### config.mk
export PLATFORM = asap7
export DESIGN_NAME = rob_dispatch_rename
export DESIGN_NICKNAME = d
export VERILOG_FILES = /design/src/rtl/rob_dispatch_rename.sv
export SDC_FILE = /design/constraint.sdc
export NUM_CORES = 1
export LEC_CHECK = 0
export BUFFER_PORTS_ARGS = -buffer_cell BUFx2_ASAP7_75t_R
export CORE_MARGIN = 1.2
export CORE_UTILIZATION = 30
export CORNER = BC
export DETAILED_ROUTE_END_ITERATION = 7
export PLACE_DENSITY = 0.56
export SYNTH_ARGS = -nofsm -noshare
export SYNTH_HDL_FRONTEND = slang
export SYNTH_SLANG_ARGS = --single-unit
### constraint.sdc
# times in ps, capacitances in fF
create_clock -name clk -period 300 [get_ports clk]
set_input_delay 30 -clock clk [delete_from_list [all_inputs] [get_ports clk]]
set_output_delay 30 -clock clk [all_outputs]
set_load 1 [all_outputs]
### src/rtl/rob_dispatch_rename.sv
// Dispatch/rename stage: takes one decoded instruction per cycle, allocates the
// ROB tail entry, renames both sources through the register alias table (RAT)
// and presents the result to issue through a registered valid/ready slot.
module rob_dispatch_rename #(
    parameter int entry_num = 21,
    parameter int tag_w     = $clog2(entry_num),
    parameter int areg_num  = 32,
    parameter int areg_w    = 5,
    parameter int op_w      = 8
) (
    input  logic              clk,
    input  logic              rst,
    input  logic              dec_valid_i,
    output logic              dec_ready_o,
    input  logic [op_w-1:0]   dec_op_i,
    input  logic [areg_w-1:0] dec_rs1_i,
    input  logic [areg_w-1:0] dec_rs2_i,
    input  logic [areg_w-1:0] dec_rd_i,
    input  logic              dec_rd_we_i,
    input  logic              rob_full_i,
    input  logic [tag_w-1:0]  rob_tag_i,
    output logic              rob_alloc_o,
    output logic              iss_valid_o,
    input  logic              iss_ready_i,
    output logic [op_w-1:0]   iss_op_o,
    output logic [tag_w-1:0]  iss_tag_o,
    output logic [areg_w-1:0] iss_rd_o,
    output logic              iss_rd_we_o,
    output logic              iss_rs1_pend_o,
    output logic [tag_w-1:0]  iss_rs1_tag_o,
    output logic              iss_rs2_pend_o,
    output logic [tag_w-1:0]  iss_rs2_tag_o,
    input  logic              cmt_valid_i,
    input  logic [tag_w-1:0]  cmt_tag_i,
    input  logic [areg_w-1:0] cmt_rd_i,
    input  logic              cmt_rd_we_i,
    input  logic              flush_i
);

    // RAT state: one pending bit and one producer tag per architectural register
    logic [areg_num-1:0] rat_pend_reg;
    logic [tag_w-1:0]    rat_tag_reg [areg_num];

    // Issue slot registers
    logic              valid_reg;
    logic [op_w-1:0]   op_reg;
    logic [tag_w-1:0]  tag_reg;
    logic [areg_w-1:0] rd_reg;
    logic              rd_we_reg;
    logic              rs1_pend_reg;
    logic [tag_w-1:0]  rs1_tag_reg;
    logic              rs2_pend_reg;
    logic [tag_w-1:0]  rs2_tag_reg;

    logic accept;
    logic alloc_we;
    logic cmt_we;
    logic rd_nonzero;
    logic rs1_pend_next;
    logic [tag_w-1:0] rs1_tag_next;
    logic rs2_pend_next;
    logic [tag_w-1:0] rs2_tag_next;
    logic [areg_num-1:0] alloc_hit;
    logic [areg_num-1:0] cmt_hit;

    assign dec_ready_o = !rst && !flush_i && !rob_full_i && (!valid_reg || iss_ready_i);
    assign accept      = dec_valid_i && dec_ready_o;
    assign rob_alloc_o = accept;
    assign rd_nonzero  = (dec_rd_i != '0);
    assign alloc_we    = accept && dec_rd_we_i && rd_nonzero;
    assign cmt_we      = cmt_valid_i && cmt_rd_we_i;

    // Source lookup; a producer retiring this very cycle is no longer pending.
    // The instruction being accepted never bypasses to itself.
    always_comb begin
        rs1_tag_next  = rat_tag_reg[dec_rs1_i];
        rs2_tag_next  = rat_tag_reg[dec_rs2_i];
        rs1_pend_next = rat_pend_reg[dec_rs1_i] && (dec_rs1_i != '0)
                        && !(cmt_we && (cmt_tag_i == rs1_tag_next));
        rs2_pend_next = rat_pend_reg[dec_rs2_i] && (dec_rs2_i != '0)
                        && !(cmt_we && (cmt_tag_i == rs2_tag_next));
    end

    // Per-register allocate / retire decode; x0 can never be allocated
    genvar gi;
    generate
        for (gi = 0; gi < areg_num; gi++) begin : g_rat_dec
            assign alloc_hit[gi] = alloc_we && (dec_rd_i == areg_w'(gi));
            assign cmt_hit[gi]   = cmt_we && (cmt_rd_i == areg_w'(gi))
                                   && (rat_tag_reg[gi] == cmt_tag_i);
        end
    endgenerate

    // RAT update: flush clears everything, a new writer beats a same-cycle retire,
    // and a retire only clears when its tag is still the newest writer
    always_ff @(posedge clk) begin
        for (int i = 0; i < areg_num; i++) begin
            if (rst) begin
                rat_pend_reg[i] <= 1'b0;
                rat_tag_reg[i]  <= '0;
            end else if (flush_i) begin
                rat_pend_reg[i] <= 1'b0;
            end else if (alloc_hit[i]) begin
                rat_pend_reg[i] <= 1'b1;
                rat_tag_reg[i]  <= rob_tag_i;
            end else if (cmt_hit[i]) begin
                rat_pend_reg[i] <= 1'b0;
            end
        end
    end

    // Issue slot: load on accept, drain on consume, keep waking held sources
    always_ff @(posedge clk) begin
        if (rst) begin
            valid_reg    <= 1'b0;
            op_reg       <= '0;
            tag_reg      <= '0;
            rd_reg       <= '0;
            rd_we_reg    <= 1'b0;
            rs1_pend_reg <= 1'b0;
            rs1_tag_reg  <= '0;
            rs2_pend_reg <= 1'b0;
            rs2_tag_reg  <= '0;
        end else if (flush_i) begin
            valid_reg    <= 1'b0;
            rs1_pend_reg <= 1'b0;
            rs2_pend_reg <= 1'b0;
        end else if (accept) begin
            valid_reg    <= 1'b1;
            op_reg       <= dec_op_i;
            tag_reg      <= rob_tag_i;
            rd_reg       <= dec_rd_i;
            rd_we_reg    <= dec_rd_we_i && rd_nonzero;
            rs1_pend_reg <= rs1_pend_next;
            rs1_tag_reg  <= rs1_tag_next;
            rs2_pend_reg <= rs2_pend_next;
            rs2_tag_reg  <= rs2_tag_next;
        end else begin
            if (iss_ready_i) begin
                valid_reg <= 1'b0;
            end
            if (cmt_we && (cmt_tag_i == rs1_tag_reg)) begin
                rs1_pend_reg <= 1'b0;
            end
            if (cmt_we && (cmt_tag_i == rs2_tag_reg)) begin
                rs2_pend_reg <= 1'b0;
            end
        end
    end

    assign iss_valid_o    = valid_reg;
    assign iss_op_o       = op_reg;
    assign iss_tag_o      = tag_reg;
    assign iss_rd_o       = rd_reg;
    assign iss_rd_we_o    = rd_we_reg;
    assign iss_rs1_pend_o = rs1_pend_reg;
    assign iss_rs1_tag_o  = rs1_tag_reg;
    assign iss_rs2_pend_o = rs2_pend_reg;
    assign iss_rs2_tag_o  = rs2_tag_reg;

endmodule

After elaboration in Yosys (flattened, before gate mapping):

Memory sizes are Yosys's and may differ from the RTL's.
Cells that the tools add are included.

* register bits: 64
* memory bits (writable): 160
* bits of input ports: 47
* output and inout bits: 34
* word-level logic and storage cells: 572
* memories kept: 1

* magnitude comparators: 2
* eq/ne operators: 98
* multiplexer cells: 236
* bitwise gates (word level): 33
* reductions and logical operators: 161

Memories
* rat_tag_reg: words 32, bits a word 5, read ports 34, clocked after Yosys merged registers in 0, wr ports 32, line 42 `logic [tag_w-1:0] rat_tag_reg [areg_num];`

Operators with widths (count)
* $mux 1: 202
* $eq 5x5->1: 36
* $eq 5x5->1 const B: 32
* $mux 5: 32
* $logic_and 1x1->1: 112
* $eq 5x4->1 const B: 16
* $reduce_bool 2->1: 35
* $eq 5x3->1 const B: 8
* $or 1x1->1: 32
* $eq 5x2->1 const B: 4
* $reduce_bool 5->1: 3
* $lt 5x6->1 const B: 2
* $bmux 1 s5: 2
* $eq 5x1->1 const B: 2
* $logic_not 5->1: 2
* $logic_not 1->1: 6
* $reduce_and 2->1: 1
* $reduce_or 2->1: 1
* $logic_or 1x1->1: 1
* $not 1->1: 1

Depth between registers and ports, before layout:

Gate-level depths: netlist of run 1.

* depth after elaboration: 13
* depth in mapped cells: 12
* depth with buffers taken out: 10

Worst setup path after synthesis of run 1:

OpenSTA, ideal clock, no wires.

* kind: reg2reg
* from: reg valid_reg, in the netlist iss_valid_o
* to: mem rat_tag_reg[29][3] in the netlist's numbering
* setup time: 15.1 ps
* arrival: 217.0 ps
* required time: 284.9 ps
* slack: 67.9 ps
* cell stages (with the launch flop): 12
* path buffers: 2
* period minus slack after synthesis: 232.1 ps
* cell sequence: DFFHQNx1 OR2x2 AND3x4 NAND2x2 INVx3 AND3x1 BUFx6f NAND3x1 OR3x1 BUFx3 OAI21x1 OA21x2

RTL lines
* from (decl): line 45 `logic valid_reg;`
* from (signal assigned): line 115 `valid_reg <= 1'b0;`
* from (signal assigned): line 125 `valid_reg <= 1'b0;`
* from (signal assigned): line 129 `valid_reg <= 1'b1;`
* to (decl): line 42

==> results of run 1 <==
-- tightest hold or removal path, delay by kind of cell --
family / cells / cell delay [ps]
and+or+nand+nor: 1 / 14
buffers and inverters: 3 / 33
AOI/OAI and AO/OA: 1 / 7
-- per-stage QoR --
| step | utilization [%] | instance area [um2] | hold slack (ps) | power [mW] |
|---|---|---|---|---|
| 2_1_floorplan | - | 227 | 33.6 | 1.54 |
| 3_3_place_gp | 30.9 | 231 | 47.7 | 1.61 |
| 3_5_place_dp | 30.9 | 231 | 48.3 | 1.61 |
| 4_1_cts | 31.8 | 238 | 5.69 | 2.51 |
| 5_1_grt | 31.8 | 238 | 5.56 | 2.56 |
| 6_report | 31.8 | 238 | 8.13 | 2.51 |
-- metal layers --
layer	vias to the layer above	wire length, um	global-route usage (%)
M5	5	156	1.41
M3	1509	3480	19.1
M6	3	6	0.0816
M7	-	4	0
M1	6617	-	-
M2	10476	2850	22.6
M4	127	901	2.91
-- cell families after synthesis --
| group | after synthesis |
|---|---|
| flops | 218 |
| compound gates | 667 |
| xor+xnor | 99 |
| simple gates | 523 |
| buf+inv | 379 |
-- Yosys cell counts, types with 2 or more instances --
cell / number / area, um2
BUFx4f: 5 / 0.583
INVx1: 194 / 8.49
BUFx6f: 10 / 1.46
AND3x1: 29 / 2.54
BUFx2: 138 / 10.1
OA21x2: 157 / 16.0
AND4x1: 49 / 5.00
AND2x2: 86 / 7.52
AO32x1: 54 / 6.30
AND3x2: 2 / 0.204
XNOR2x2: 7 / 1.12
OA31x2: 3 / 0.656
AO21x2: 12 / 1.22
NAND2x1: 166 / 14.5
OR3x1: 73 / 6.39
OA22x2: 7 / 1.02
AO222x2: 4 / 0.700
AO221x1: 5 / 0.729
OAI21x1: 67 / 7.81
NOR2x1: 48 / 4.20
AOI221x1: 6 / 1.22
INVx3: 2 / 0.146
BUFx12f: 5 / 1.31
DFFHQNx1: 218 / 63.6
OAI22x1: 2 / 0.292
AOI22x1: 30 / 4.37
AO22x1: 6 / 0.787
OR5x1: 3 / 0.350
OA211x2: 168 / 19.6
OA222x2: 16 / 2.80
AND5x1: 7 / 0.816
INVx2: 3 / 0.175
BUFx3: 21 / 1.84
AOI21x1: 9 / 1.05
OR4x1: 24 / 2.45
AO211x2: 4 / 0.933
XNOR2x1: 3 / 0.525
OA33x2: 2 / 0.292
AO21x1: 113 / 9.89
OR2x2: 30 / 2.62
AND2x4: 3 / 0.437
XOR2x2: 88 / 14.1
-- cell usage in the layout (no fill, tap or decap), drive strengths merged --
| cell type | instances |
|---|---|
| AND2 | 89 |
| AND3 | 32 |
| AND4 | 49 |
| AND5 | 7 |
| AO21 | 125 |
| AO211 | 4 |
| AO22 | 6 |
| AO221 | 5 |
| AO222 | 4 |
| AO31 | 1 |
| AO32 | 54 |
| AOI21 | 9 |
| AOI211 | 1 |
| AOI22 | 30 |
| AOI221 | 6 |
| BUF | 170 |
| DFFHQN | 218 |
| INV | 201 |
| NAND2 | 167 |
| NAND3 | 1 |
| NOR2 | 48 |
| OA21 | 157 |
| OA211 | 168 |
| OA22 | 7 |
| OA222 | 16 |
| OA31 | 3 |
| OA33 | 2 |
| OAI21 | 67 |
| OAI22 | 2 |
| OR2 | 30 |
| OR3 | 73 |
| OR4 | 24 |
| OR5 | 3 |
| XNOR2 | 10 |
| XOR2 | 89 |
-- power breakdown --
part | internal, mW | switching, mW | total (mW)
Clock | 0.506 | 0.412 | 0.918
Sequential | 1.11 | 0.00499 | 1.11
Combinational | 0.212 | 0.267 | 0.480
-- final cells by class --
cell class                      count  area share, %
Multi-Input combinational cell   1289           58.8
Sequential cell                   218           26.8
Timing Repair Buffer              149           5.30
Inverter                          200           3.74
Tap cell                          253           3.11
Clock buffer                       21           2.30
Clock inverter                      1         0.0307
-- final timing paths --
kind                                      endpoint  slack [ps]  cells past startpoint
worst max register to register  rat_tag_reg[27][1]          36                     11
worst min register to register    rat_pend_reg[24]          49                      2
worst min-delay path                   iss_valid_o           8                      5
worst max-delay path            rat_tag_reg[27][1]          36                     11
==> flow_results.xml, run 1 <==
<?xml version="1.0" encoding="UTF-8"?>
<metrics>
  <group name="placement">
    <metric name="buffer_ports.inserted" unit="">80</metric>
    <metric name="placement.setup.worst_slack" unit="ps">23.6</metric>
    <metric name="hpwl" unit="mm">5.31</metric>
    <metric name="dpl.cell_count" unit="">2097</metric>
    <metric name="gp_congestion" unit="">0.644</metric>
  </group>
  <group name="final_layout">
    <metric name="largest_register_ffs" unit="">155</metric>
    <metric name="fin_nets" unit="">1919</metric>
    <metric name="multiInputGateArea" unit="um2">140</metric>
    <metric name="nFillCells" unit="">3456</metric>
    <metric name="layoutNonFillerInstCount" unit="">2131</metric>
    <metric name="area.sequential" unit="um2">63.6</metric>
    <metric name="final_layout_size_suffix_gt1_share" unit="%">40.9</metric>
    <metric name="insertedDiodeCount" unit="">0</metric>
    <metric name="area.growth.synth_to_final" unit="%">4.52</metric>
  </group>
  <group name="clock_network">
    <metric name="cts_buffers" unit="">14</metric>
    <metric name="clock_pin_slew_on_the_worst_setup_and_hold_paths" unit="ps">13</metric>
    <metric name="cts_max_level" unit="">1</metric>
    <metric name="cts.repair_timing.setup_buffer_count" unit="">0</metric>
    <metric name="cts_sinks" unit="">218</metric>
    <metric name="cts_root_buffer" unit="">BUFx8</metric>
    <metric name="clk_latency" unit="ps">66</metric>
    <metric name="cts_buffer_depth" unit="">3</metric>
    <metric name="tritoncts_clock_tree" unit="">built</metric>
    <metric name="post_cts.resized_instances" unit="">0</metric>
    <metric name="post_cts_hold_buffer_count" unit="">12</metric>
  </group>
  <group name="synth">
    <metric name="asyncSetResetFlopFracSynth" unit="%">0</metric>
    <metric name="ys.flop_type" unit="">DFFHQNx1</metric>
    <metric name="synth_xor_area_share" unit="%">7.01</metric>
    <metric name="simple_logic_cell_fraction_of_the_synthesized_area" unit="%">20.9</metric>
    <metric name="synthesis.area" unit="um2">227</metric>
    <metric name="syn_nets" unit="">1933</metric>
    <metric name="synth-compound-area-share" unit="%">33.5</metric>
    <metric name="syn_area_per_cell" unit="um2">0.121</metric>
    <metric name="postSynthCellCount" unit="">1886</metric>
    <metric name="ys_seq_area_share" unit="%">28.0</metric>
    <metric name="ys_ff_latch" unit="">218</metric>
    <metric name="adder_and_majority_cell_fraction_of_the_synthesized_area" unit="%">0</metric>
    <metric name="synthesis_warning_total" unit="">1</metric>
    <metric name="synth_comb_area_leader" unit="">compound AO/OA/AOI/OAI gates</metric>
    <metric name="netlist-cell-type-count" unit="">49</metric>
  </group>
  <group name="floorplan">
    <metric name="number_of_ports_placed_on_the_die_boundary" unit="">81</metric>
    <metric name="die_width" unit="um">29.9</metric>
    <metric name="rows" unit="">101</metric>
    <metric name="core_area" unit="um2">748</metric>
    <metric name="die_footprint" unit="um2">896</metric>
    <metric name="initial_core_util" unit="%">30.4</metric>
    <metric name="die_height" unit="um">29.9</metric>
  </group>
  <group name="grt">
    <metric name="grt_start_max_net_pins" unit="">61</metric>
    <metric name="first_pass_grt_wire_length" unit="mm">10.4</metric>
    <metric name="first_global_vias" unit="">15707</metric>
    <metric name="globalRoute.totalOverflow" unit="">0</metric>
    <metric name="groute.usage.overall" unit="%">9.50</metric>
  </group>
  <group name="sta">
    <metric name="timing_worst_slew_pin_value" unit="ps">237</metric>
    <metric name="final.setup.tns" unit="ps">0</metric>
    <metric name="period_share" unit="%">88.1</metric>
    <metric name="max_slew_margin" unit="%">25.8</metric>
    <metric name="finalHoldViolCount" unit="">0</metric>
    <metric name="min_period" unit="ps">264</metric>
    <metric name="final_setup_violation_count" unit="">0</metric>
    <metric name="rsz0062_at_grt" unit="">false</metric>
    <metric name="worst_slack" unit="ps">35.7</metric>
    <metric name="fmax" unit="MHz">3780</metric>
    <metric name="final_skew" unit="ps">4.88</metric>
    <metric name="timing_max_transition_violations_final" unit="">0</metric>
  </group>
  <group name="job">
    <metric name="drv_cap" unit="">0</metric>
  </group>
  <group name="power">
    <metric name="leakage_dissipation" unit="nW">164</metric>
    <metric name="powerDensity" unit="nW/um2">10600</metric>
    <metric name="vdd_ir_drop_max" unit="mV">9.56</metric>
  </group>
  <group name="critical_path">
    <metric name="worst_ep_arrival_time" unit="ps">327</metric>
    <metric name="crit_type" unit="">reg2reg</metric>
    <metric name="sort_of_element_at_the_start_of_the_critical_path" unit="">flip-flop</metric>
    <metric name="worst_path_max_delay_cell" unit="">AND3x1</metric>
    <metric name="worst-path-max-fanout" unit="">24</metric>
    <metric name="required" unit="ps">363</metric>
    <metric name="worst_path_cell_trace" unit="">OR2x2, AND3x4, NAND2x2, INVx3, AND3x1, BUFx6f, AND2x4, AND3x1, OR3x1, INVx1, AO21x2</metric>
    <metric name="worst_path_buffer_plus_inverter_count" unit="">3</metric>
    <metric name="crit_path_start" unit="">iss_valid_o</metric>
    <metric name="crit-reg2reg-launch" unit="">iss_valid_o</metric>
    <metric name="worstSetupEndpointType" unit="">flip-flop</metric>
    <metric name="max_stage_delay" unit="ps">40</metric>
    <metric name="critical-path-top-delay-family" unit="">simple AND/OR/NAND/NOR gates</metric>
    <metric name="timing.critical_path.mode_cell" unit="">AND3x1</metric>
  </group>
  <group name="detailed_routing">
    <metric name="wl_per_cell" unit="um">3.47</metric>
    <metric name="routed-via-count" unit="">18737</metric>
    <metric name="route.final.wire_length" unit="mm">7.40</metric>
    <metric name="route.detailed.drc" unit="">0</metric>
    <metric name="final_antenna_net_count" unit="">0</metric>
    <metric name="dr.first_iter.drc_count" unit="">542</metric>
    <metric name="drt-pass1-iter-count" unit="">6</metric>
    <metric name="avgViaCountPerCell" unit="">8.79</metric>
  </group>
  <group name="status">
    <metric name="status" unit="">finished, final reports clean</metric>
  </group>
  <group name="hold_path">
    <metric name="hold_path_startpoint" unit="">iss_ready_i</metric>
    <metric name="hold_path_class" unit="">in2reg</metric>
  </group>
</metrics>
Note: power is estimated with default switching activity, not from simulation.
==> inputs of run 2 (changes only) <==
CORE_ASPECT_RATIO = 0.7   (was not set)
PLACE_DENSITY = 0.49   (was 0.56)
clock period = 330 ps   (was 300 ps; I/O delays follow)
==> flow_results.xml, run 2 (same netlist as run 1, synthesis figures left out) <==
<?xml version="1.0" encoding="UTF-8"?>
<metrics>
  <group name="status">
    <metric name="status" unit="">finished, final reports clean</metric>
  </group>
  <group name="final_layout">
    <metric name="final_layout_size_suffix_gt1_share" unit="%">40.4</metric>
    <metric name="stdcell_area" unit="um2">234</metric>
    <metric name="layoutNonFillerInstCount" unit="">2073</metric>
    <metric name="largest_register_ffs" unit="">155</metric>
    <metric name="insertedDiodeCount" unit="">0</metric>
    <metric name="leading_cell_type_in_the_layout_fill_and_taps_excluded" unit="">DFFHQNx1</metric>
    <metric name="layout_common_cells" unit="">218 x DFFHQNx1, 194 x INVx1, 168 x OA211x2</metric>
    <metric name="nFillCells" unit="">3459</metric>
    <metric name="fin_nets" unit="">1905</metric>
    <metric name="area.growth.synth_to_final" unit="%">2.89</metric>
  </group>
  <group name="critical_path">
    <metric name="worst-r2r-setup-slack" unit="ps">55</metric>
    <metric name="crit-reg2reg-launch" unit="">iss_valid_o</metric>
    <metric name="worst-path-max-fanout" unit="">14</metric>
    <metric name="worstReg2RegEnd" unit="">rat_tag_reg[13][3]</metric>
    <metric name="worstSetupEndpointType" unit="">flip-flop</metric>
    <metric name="crit_path_start" unit="">iss_valid_o</metric>
    <metric name="sort_of_element_at_the_start_of_the_critical_path" unit="">flip-flop</metric>
    <metric name="r2r_cells" unit="">11</metric>
    <metric name="worst_ep_arrival_time" unit="ps">336</metric>
    <metric name="crit_type" unit="">reg2reg</metric>
    <metric name="crit_end" unit="">rat_tag_reg[13][3]</metric>
    <metric name="required" unit="ps">391</metric>
  </group>
  <group name="power">
    <metric name="p_sw_share" unit="%">28.7</metric>
    <metric name="leakage_dissipation" unit="nW">162</metric>
    <metric name="vdd_ir_drop_max" unit="mV">6.06</metric>
    <metric name="net_switching_power_figure" unit="mW">0.619</metric>
    <metric name="pwr-share-comb" unit="%">20.3</metric>
    <metric name="seqPwrFrac" unit="%">46.8</metric>
    <metric name="report.power.total" unit="mW">2.15</metric>
    <metric name="internal-power" unit="mW">1.53</metric>
    <metric name="powerDensity" unit="nW/um2">9210</metric>
    <metric name="part_of_the_total_power_dissipated_in_the_clock_network" unit="%">32.9</metric>
  </group>
  <group name="grt">
    <metric name="grt_start_max_net_pins" unit="">75</metric>
    <metric name="first_pass_grt_wire_length" unit="mm">10.8</metric>
    <metric name="first_global_vias" unit="">15396</metric>
    <metric name="groute.usage.overall" unit="%">10.1</metric>
    <metric name="globalRoute.totalOverflow" unit="">0</metric>
  </group>
  <group name="detailed_routing">
    <metric name="final_antenna_net_count" unit="">0</metric>
    <metric name="avgViaCountPerCell" unit="">9.16</metric>
    <metric name="route.detailed.drc" unit="">0</metric>
    <metric name="routed-via-count" unit="">18990</metric>
    <metric name="route.final.wire_length" unit="mm">7.90</metric>
    <metric name="drt-pass1-iter-count" unit="">4</metric>
    <metric name="wl_per_cell" unit="um">3.81</metric>
    <metric name="dr.first_iter.drc_count" unit="">584</metric>
  </group>
  <group name="sta">
    <metric name="worst_slack" unit="ps">55.0</metric>
    <metric name="final_setup_violation_count" unit="">0</metric>
    <metric name="timing_max_transition_violations_final" unit="">0</metric>
    <metric name="rsz0062_at_grt" unit="">false</metric>
    <metric name="fmax" unit="MHz">3640</metric>
    <metric name="period_share" unit="%">83.3</metric>
    <metric name="final_skew" unit="ps">6.78</metric>
    <metric name="max_slew_margin" unit="%">28.1</metric>
    <metric name="timing_worst_slew_pin_value" unit="ps">230</metric>
    <metric name="finalHoldViolCount" unit="">0</metric>
    <metric name="min_period" unit="ps">275</metric>
    <metric name="final.setup.tns" unit="ps">0</metric>
  </group>
  <group name="placement">
    <metric name="placement.setup.worst_slack" unit="ps">42.2</metric>
    <metric name="dpl.cell_count" unit="">2050</metric>
    <metric name="gp_congestion" unit="">0.656</metric>
    <metric name="buffer_ports.inserted" unit="">80</metric>
    <metric name="place_area" unit="um2">229</metric>
    <metric name="hpwl" unit="mm">5.79</metric>
  </group>
  <group name="clock_network">
    <metric name="cts_max_level" unit="">1</metric>
    <metric name="post_cts.resized_instances" unit="">0</metric>
    <metric name="clock_pin_slew_on_the_worst_setup_and_hold_paths" unit="ps">14</metric>
    <metric name="cts_buffers" unit="">13</metric>
    <metric name="clk_latency" unit="ps">67</metric>
    <metric name="cts_buffer_depth" unit="">3</metric>
    <metric name="tritoncts_clock_tree" unit="">built</metric>
    <metric name="cts_root_buffer" unit="">BUFx8</metric>
    <metric name="cts_sinks" unit="">218</metric>
  </group>
  <group name="job">
    <metric name="drv_cap" unit="">0</metric>
  </group>
  <group name="floorplan">
    <metric name="initial_core_util" unit="%">30.5</metric>
    <metric name="die_height" unit="um">25.4</metric>
    <metric name="die_width" unit="um">35.3</metric>
    <metric name="die_footprint" unit="um2">898</metric>
    <metric name="rows" unit="">84</metric>
    <metric name="number_of_ports_placed_on_the_die_boundary" unit="">81</metric>
    <metric name="core_area" unit="um2">745</metric>
  </group>
  <group name="hold_path">
    <metric name="hold_path_class" unit="">in2reg</metric>
  </group>
</metrics>
[run 2: cell types whose count changed in the layout (fill, tap and decap cells not counted), moves of 2 or more]
cell	delta
BUFx3	-3
BUFx4f	-3
BUFx16f	-2
BUFx6f	-2
BUFx2	-4
[run 2: routing by layer]
metal	wire length [um]	share of wire [%]	track usage, %	vias to the layer above
M1	-	-	-	6586
M2	3470	44	27.4	10640
M3	3170	40	16.7	1629
M4	1070	14	4.25	129
M5	177	2.2	1.56	6
M6	4	0.051	0.0208	0
M7	0	0	0	-
[run 2: power by group through the flow]
stage / logic [mW] / clock network [mW] / registers, mW
6_report: 0.436 / 0.709 / 1.01
5_1_grt: 0.448 / 0.740 / 1.01
4_1_cts: 0.430 / 0.712 / 1.01
3_5_place_dp: 0.428 / 0 / 1.04
3_3_place_gp: 0.428 / 0 / 1.04
2_1_floorplan: 0.359 / 0 / 1.04
[run 2: area by class of cell]
| type | count | area, um2 | share of cell area, % |
|---|---|---|---|
| tap | 211 | 6.15 | 2.63 |
| clock inverter | 1 | 0.117 | 0.0499 |
| multi-input combinational | 1289 | 140 | 59.7 |
| sequential | 218 | 63.6 | 27.2 |
| timing repair buffer | 136 | 11.5 | 4.90 |
| inverter | 200 | 8.89 | 3.80 |
| clock buffer | 18 | 4.10 | 1.75 |
[run 2: stage by stage]
step / util, % / hold slack (ps)
2_1_floorplan: - / 36.6
3_3_place_gp: 30.8 / 45.6
3_5_place_dp: 30.8 / 45.8
4_1_cts: 31.4 / 0.466
5_1_grt: 31.4 / 2.34
6_report: 31.4 / 6.49
[run 2: critical path, cell delays in order (launching register included)]
cell      delay (ps)
DFFHQNx1          39
OR2x2             20
AND3x4            22
NAND2x2            8
INVx3             11
AND3x2            30
BUFx3             23
AND2x2            24
AND3x1            41
OR3x1             20
INVx1              6
AO21x1            15
[run 2: worst min-delay path by stage]
stage,depth (start not counted),end,slack [ps],from
finish,3,iss_op_o[6],6,dec_op_i[6]
global route,3,iss_op_o[2],2,dec_op_i[2]
CTS,3,iss_rd_we_o,0.5,dec_rd_we_i
detailed placement,2,rat_pend_reg[24],46,rat_pend_reg[24]
global placement,2,rat_pend_reg[24],46,rat_pend_reg[24]
floorplan,1,rat_tag_reg[23][4],37,rob_tag_i[4]
[run 2: timing repair]
action	in CTS	in global routing
setup buffers	0	0
endpoints found under the hold margin	3	0
hold buffers	4	0
==> inputs of run 3 (changes only) <==
clock period = 280 ps   (was 330 ps; I/O delays follow)
==> flow_results.xml, run 3 (same netlist as run 1, synthesis figures left out) <==
<?xml version="1.0" encoding="UTF-8"?>
<metrics>
  <group name="job">
    <metric name="drv_cap" unit="">0</metric>
  </group>
  <group name="critical_path">
    <metric name="required" unit="ps">337</metric>
    <metric name="worst_path_cell_trace" unit="">OR2x2, AND3x4, NAND2x2, INVx3, AND3x2, AND3x2, BUFx3, NAND2x1, OA21x2, NOR2x1</metric>
    <metric name="worst_path_max_delay_cell" unit="">DFFHQNx1</metric>
    <metric name="worst_ep_arrival_time" unit="ps">321</metric>
    <metric name="worst-path-max-fanout" unit="">11</metric>
    <metric name="crit_type" unit="">reg2reg</metric>
    <metric name="max_stage_delay" unit="ps">39</metric>
    <metric name="timing.critical_path.mode_cell" unit="">AND3x2</metric>
    <metric name="sort_of_element_at_the_start_of_the_critical_path" unit="">flip-flop</metric>
    <metric name="worstSetupEndpointType" unit="">flip-flop</metric>
  </group>
  <group name="sta">
    <metric name="max_slew_margin" unit="%">38.1</metric>
    <metric name="period_share" unit="%">94.4</metric>
    <metric name="min_period" unit="ps">264</metric>
    <metric name="timing_worst_slew_pin_value" unit="ps">198</metric>
    <metric name="fmax" unit="MHz">3780</metric>
    <metric name="final.setup.tns" unit="ps">0</metric>
    <metric name="final_skew" unit="ps">7.19</metric>
    <metric name="timing_max_transition_violations_final" unit="">0</metric>
    <metric name="final_setup_violation_count" unit="">0</metric>
    <metric name="rsz0062_at_grt" unit="">false</metric>
    <metric name="finalHoldViolCount" unit="">0</metric>
  </group>
  <group name="grt">
    <metric name="first_global_vias" unit="">15636</metric>
    <metric name="grt_start_max_net_pins" unit="">59</metric>
    <metric name="first_pass_grt_wire_length" unit="mm">10.9</metric>
    <metric name="globalRoute.totalOverflow" unit="">0</metric>
    <metric name="groute.usage.overall" unit="%">10.2</metric>
  </group>
  <group name="final_layout">
    <metric name="fin_nets" unit="">1942</metric>
    <metric name="final_layout_size_suffix_gt1_share" unit="%">41.7</metric>
    <metric name="leading_cell_type_in_the_layout_fill_and_taps_excluded" unit="">DFFHQNx1</metric>
    <metric name="largest_register_ffs" unit="">155</metric>
    <metric name="area.growth.synth_to_final" unit="%">5.23</metric>
    <metric name="stdcell_area" unit="um2">239</metric>
    <metric name="insertedDiodeCount" unit="">0</metric>
    <metric name="layout_common_cells" unit="">218 x DFFHQNx1, 194 x INVx1, 168 x OA211x2</metric>
  </group>
  <group name="detailed_routing">
    <metric name="highest-signal-layer" unit="">M6</metric>
    <metric name="route.final.wire_length" unit="mm">7.96</metric>
    <metric name="avgViaCountPerCell" unit="">9.07</metric>
    <metric name="wl_m2" unit="mm">3.49</metric>
    <metric name="wl_per_cell" unit="um">3.77</metric>
    <metric name="detailroute.wirelength.m3" unit="mm">3.23</metric>
    <metric name="route.detailed.drc" unit="">0</metric>
    <metric name="routed-via-count" unit="">19165</metric>
    <metric name="dr.first_iter.drc_count" unit="">577</metric>
    <metric name="route.m4.wl" unit="mm">1.07</metric>
    <metric name="drt-pass1-iter-count" unit="">4</metric>
    <metric name="final_antenna_net_count" unit="">0</metric>
  </group>
  <group name="placement">
    <metric name="gp_congestion" unit="">0.642</metric>
    <metric name="place_area" unit="um2">232</metric>
    <metric name="buffer_ports.inserted" unit="">80</metric>
    <metric name="hpwl" unit="mm">5.84</metric>
  </group>
  <group name="floorplan">
    <metric name="number_of_ports_placed_on_the_die_boundary" unit="">81</metric>
    <metric name="core_area" unit="um2">745</metric>
    <metric name="die_width" unit="um">35.3</metric>
    <metric name="die_footprint" unit="um2">898</metric>
    <metric name="die_height" unit="um">25.4</metric>
    <metric name="rows" unit="">84</metric>
    <metric name="initial_core_util" unit="%">30.5</metric>
  </group>
  <group name="clock_network">
    <metric name="cts.repair_timing.setup_buffer_count" unit="">0</metric>
    <metric name="cts_sinks" unit="">218</metric>
    <metric name="cts_buffer_depth" unit="">3</metric>
    <metric name="cts_max_level" unit="">1</metric>
    <metric name="clock_pin_slew_on_the_worst_setup_and_hold_paths" unit="ps">13</metric>
    <metric name="tritoncts_clock_tree" unit="">built</metric>
    <metric name="cts_root_buffer" unit="">BUFx8</metric>
    <metric name="cts_buffers" unit="">14</metric>
    <metric name="clk_latency" unit="ps">70</metric>
  </group>
  <group name="status">
    <metric name="status" unit="">finished, final reports clean</metric>
  </group>
  <group name="power">
    <metric name="report.power.total" unit="mW">2.72</metric>
    <metric name="leakage_dissipation" unit="nW">167</metric>
    <metric name="vdd_ir_drop_max" unit="mV">8.58</metric>
    <metric name="powerDensity" unit="nW/um2">11400</metric>
  </group>
  <group name="hold_path">
    <metric name="hold_path_class" unit="">in2reg</metric>
  </group>
</metrics>
==> run 3: cell types whose count changed in the layout (fill, tap and decap cells not counted), sizes merged <==
cell     delta
BUF        +38
CKINVDC     +1
==> run 3: worst paths after layout <==
| path | depth (start not counted) | to | startpoint | slack (ps) |
|---|---|---|---|---|
| setup reg to reg | 10 | rat_pend_reg[11] | iss_valid_o | 16 |
| setup / recovery | 10 | rat_pend_reg[11] | iss_valid_o | 16 |
| hold reg to reg | 2 | rat_pend_reg[24] | rat_pend_reg[24] | 49 |
| hold / removal | 5 | iss_valid_o | iss_ready_i | 5 |
==> run 3: routing by layer <==
metal | GRT usage, % | up-vias
M4 | 3.86 | 116
M3 | 17.3 | 1559
M6 | 0 | 0
M5 | 1.23 | 2
M2 | 27.7 | 10826
M1 | - | 6662
M7 | 0 | -
==> run 3: what timing repair did <==
item | CTS | global route
hold endpoints to repair | 12 | 0
hold buffers | 13 | 0
gates resized for setup | 0 | 0
==> run 3: power breakdown <==
group | internal (mW) | total (mW) | switching [mW] | leakage, nW
logic | 0.235 | 0.531 | 0.296 | 125
registers | 1.18 | 1.19 | 0.00534 | 36.0
clock network | 0.539 | 1.00 | 0.464 | 5.55
==> run 3: area by class of cell <==
class / instances / area (um2)
sequential: 218 / 63.6
fill: 3474 / 505
timing repair buffer: 172 / 15.2
tap: 211 / 6.15
clock inverter: 2 / 0.510
multi-input combinational: 1289 / 140
clock buffer: 20 / 5.31
inverter: 200 / 8.89
==> run 3: worst max-delay path: cells and delay by family (launching register included) <==
family / cells / cell delay [ps]
and+or+nand+nor: 7 / 145
DFF: 1 / 39
AOI/OAI and AO/OA: 1 / 28
buffers and inverters: 2 / 27
==> run 3: per-stage QoR <==
| step | setup slack, ps | std cells | hold slack, ps | util, % |
|---|---|---|---|---|
| 2_1_floorplan | 47.9 | 1886 | 31.6 | - |
| 3_3_place_gp | 7.83 | 2077 | 46.2 | 31.2 |
| 3_5_place_dp | 5.21 | 2077 | 47.6 | 31.2 |
| 4_1_cts | 22.0 | 2112 | 0.235 | 32.1 |
| 5_1_grt | 8.26 | 2112 | 3.65 | 32.1 |
| 6_report | 15.7 | 2112 | 4.75 | 32.1 |
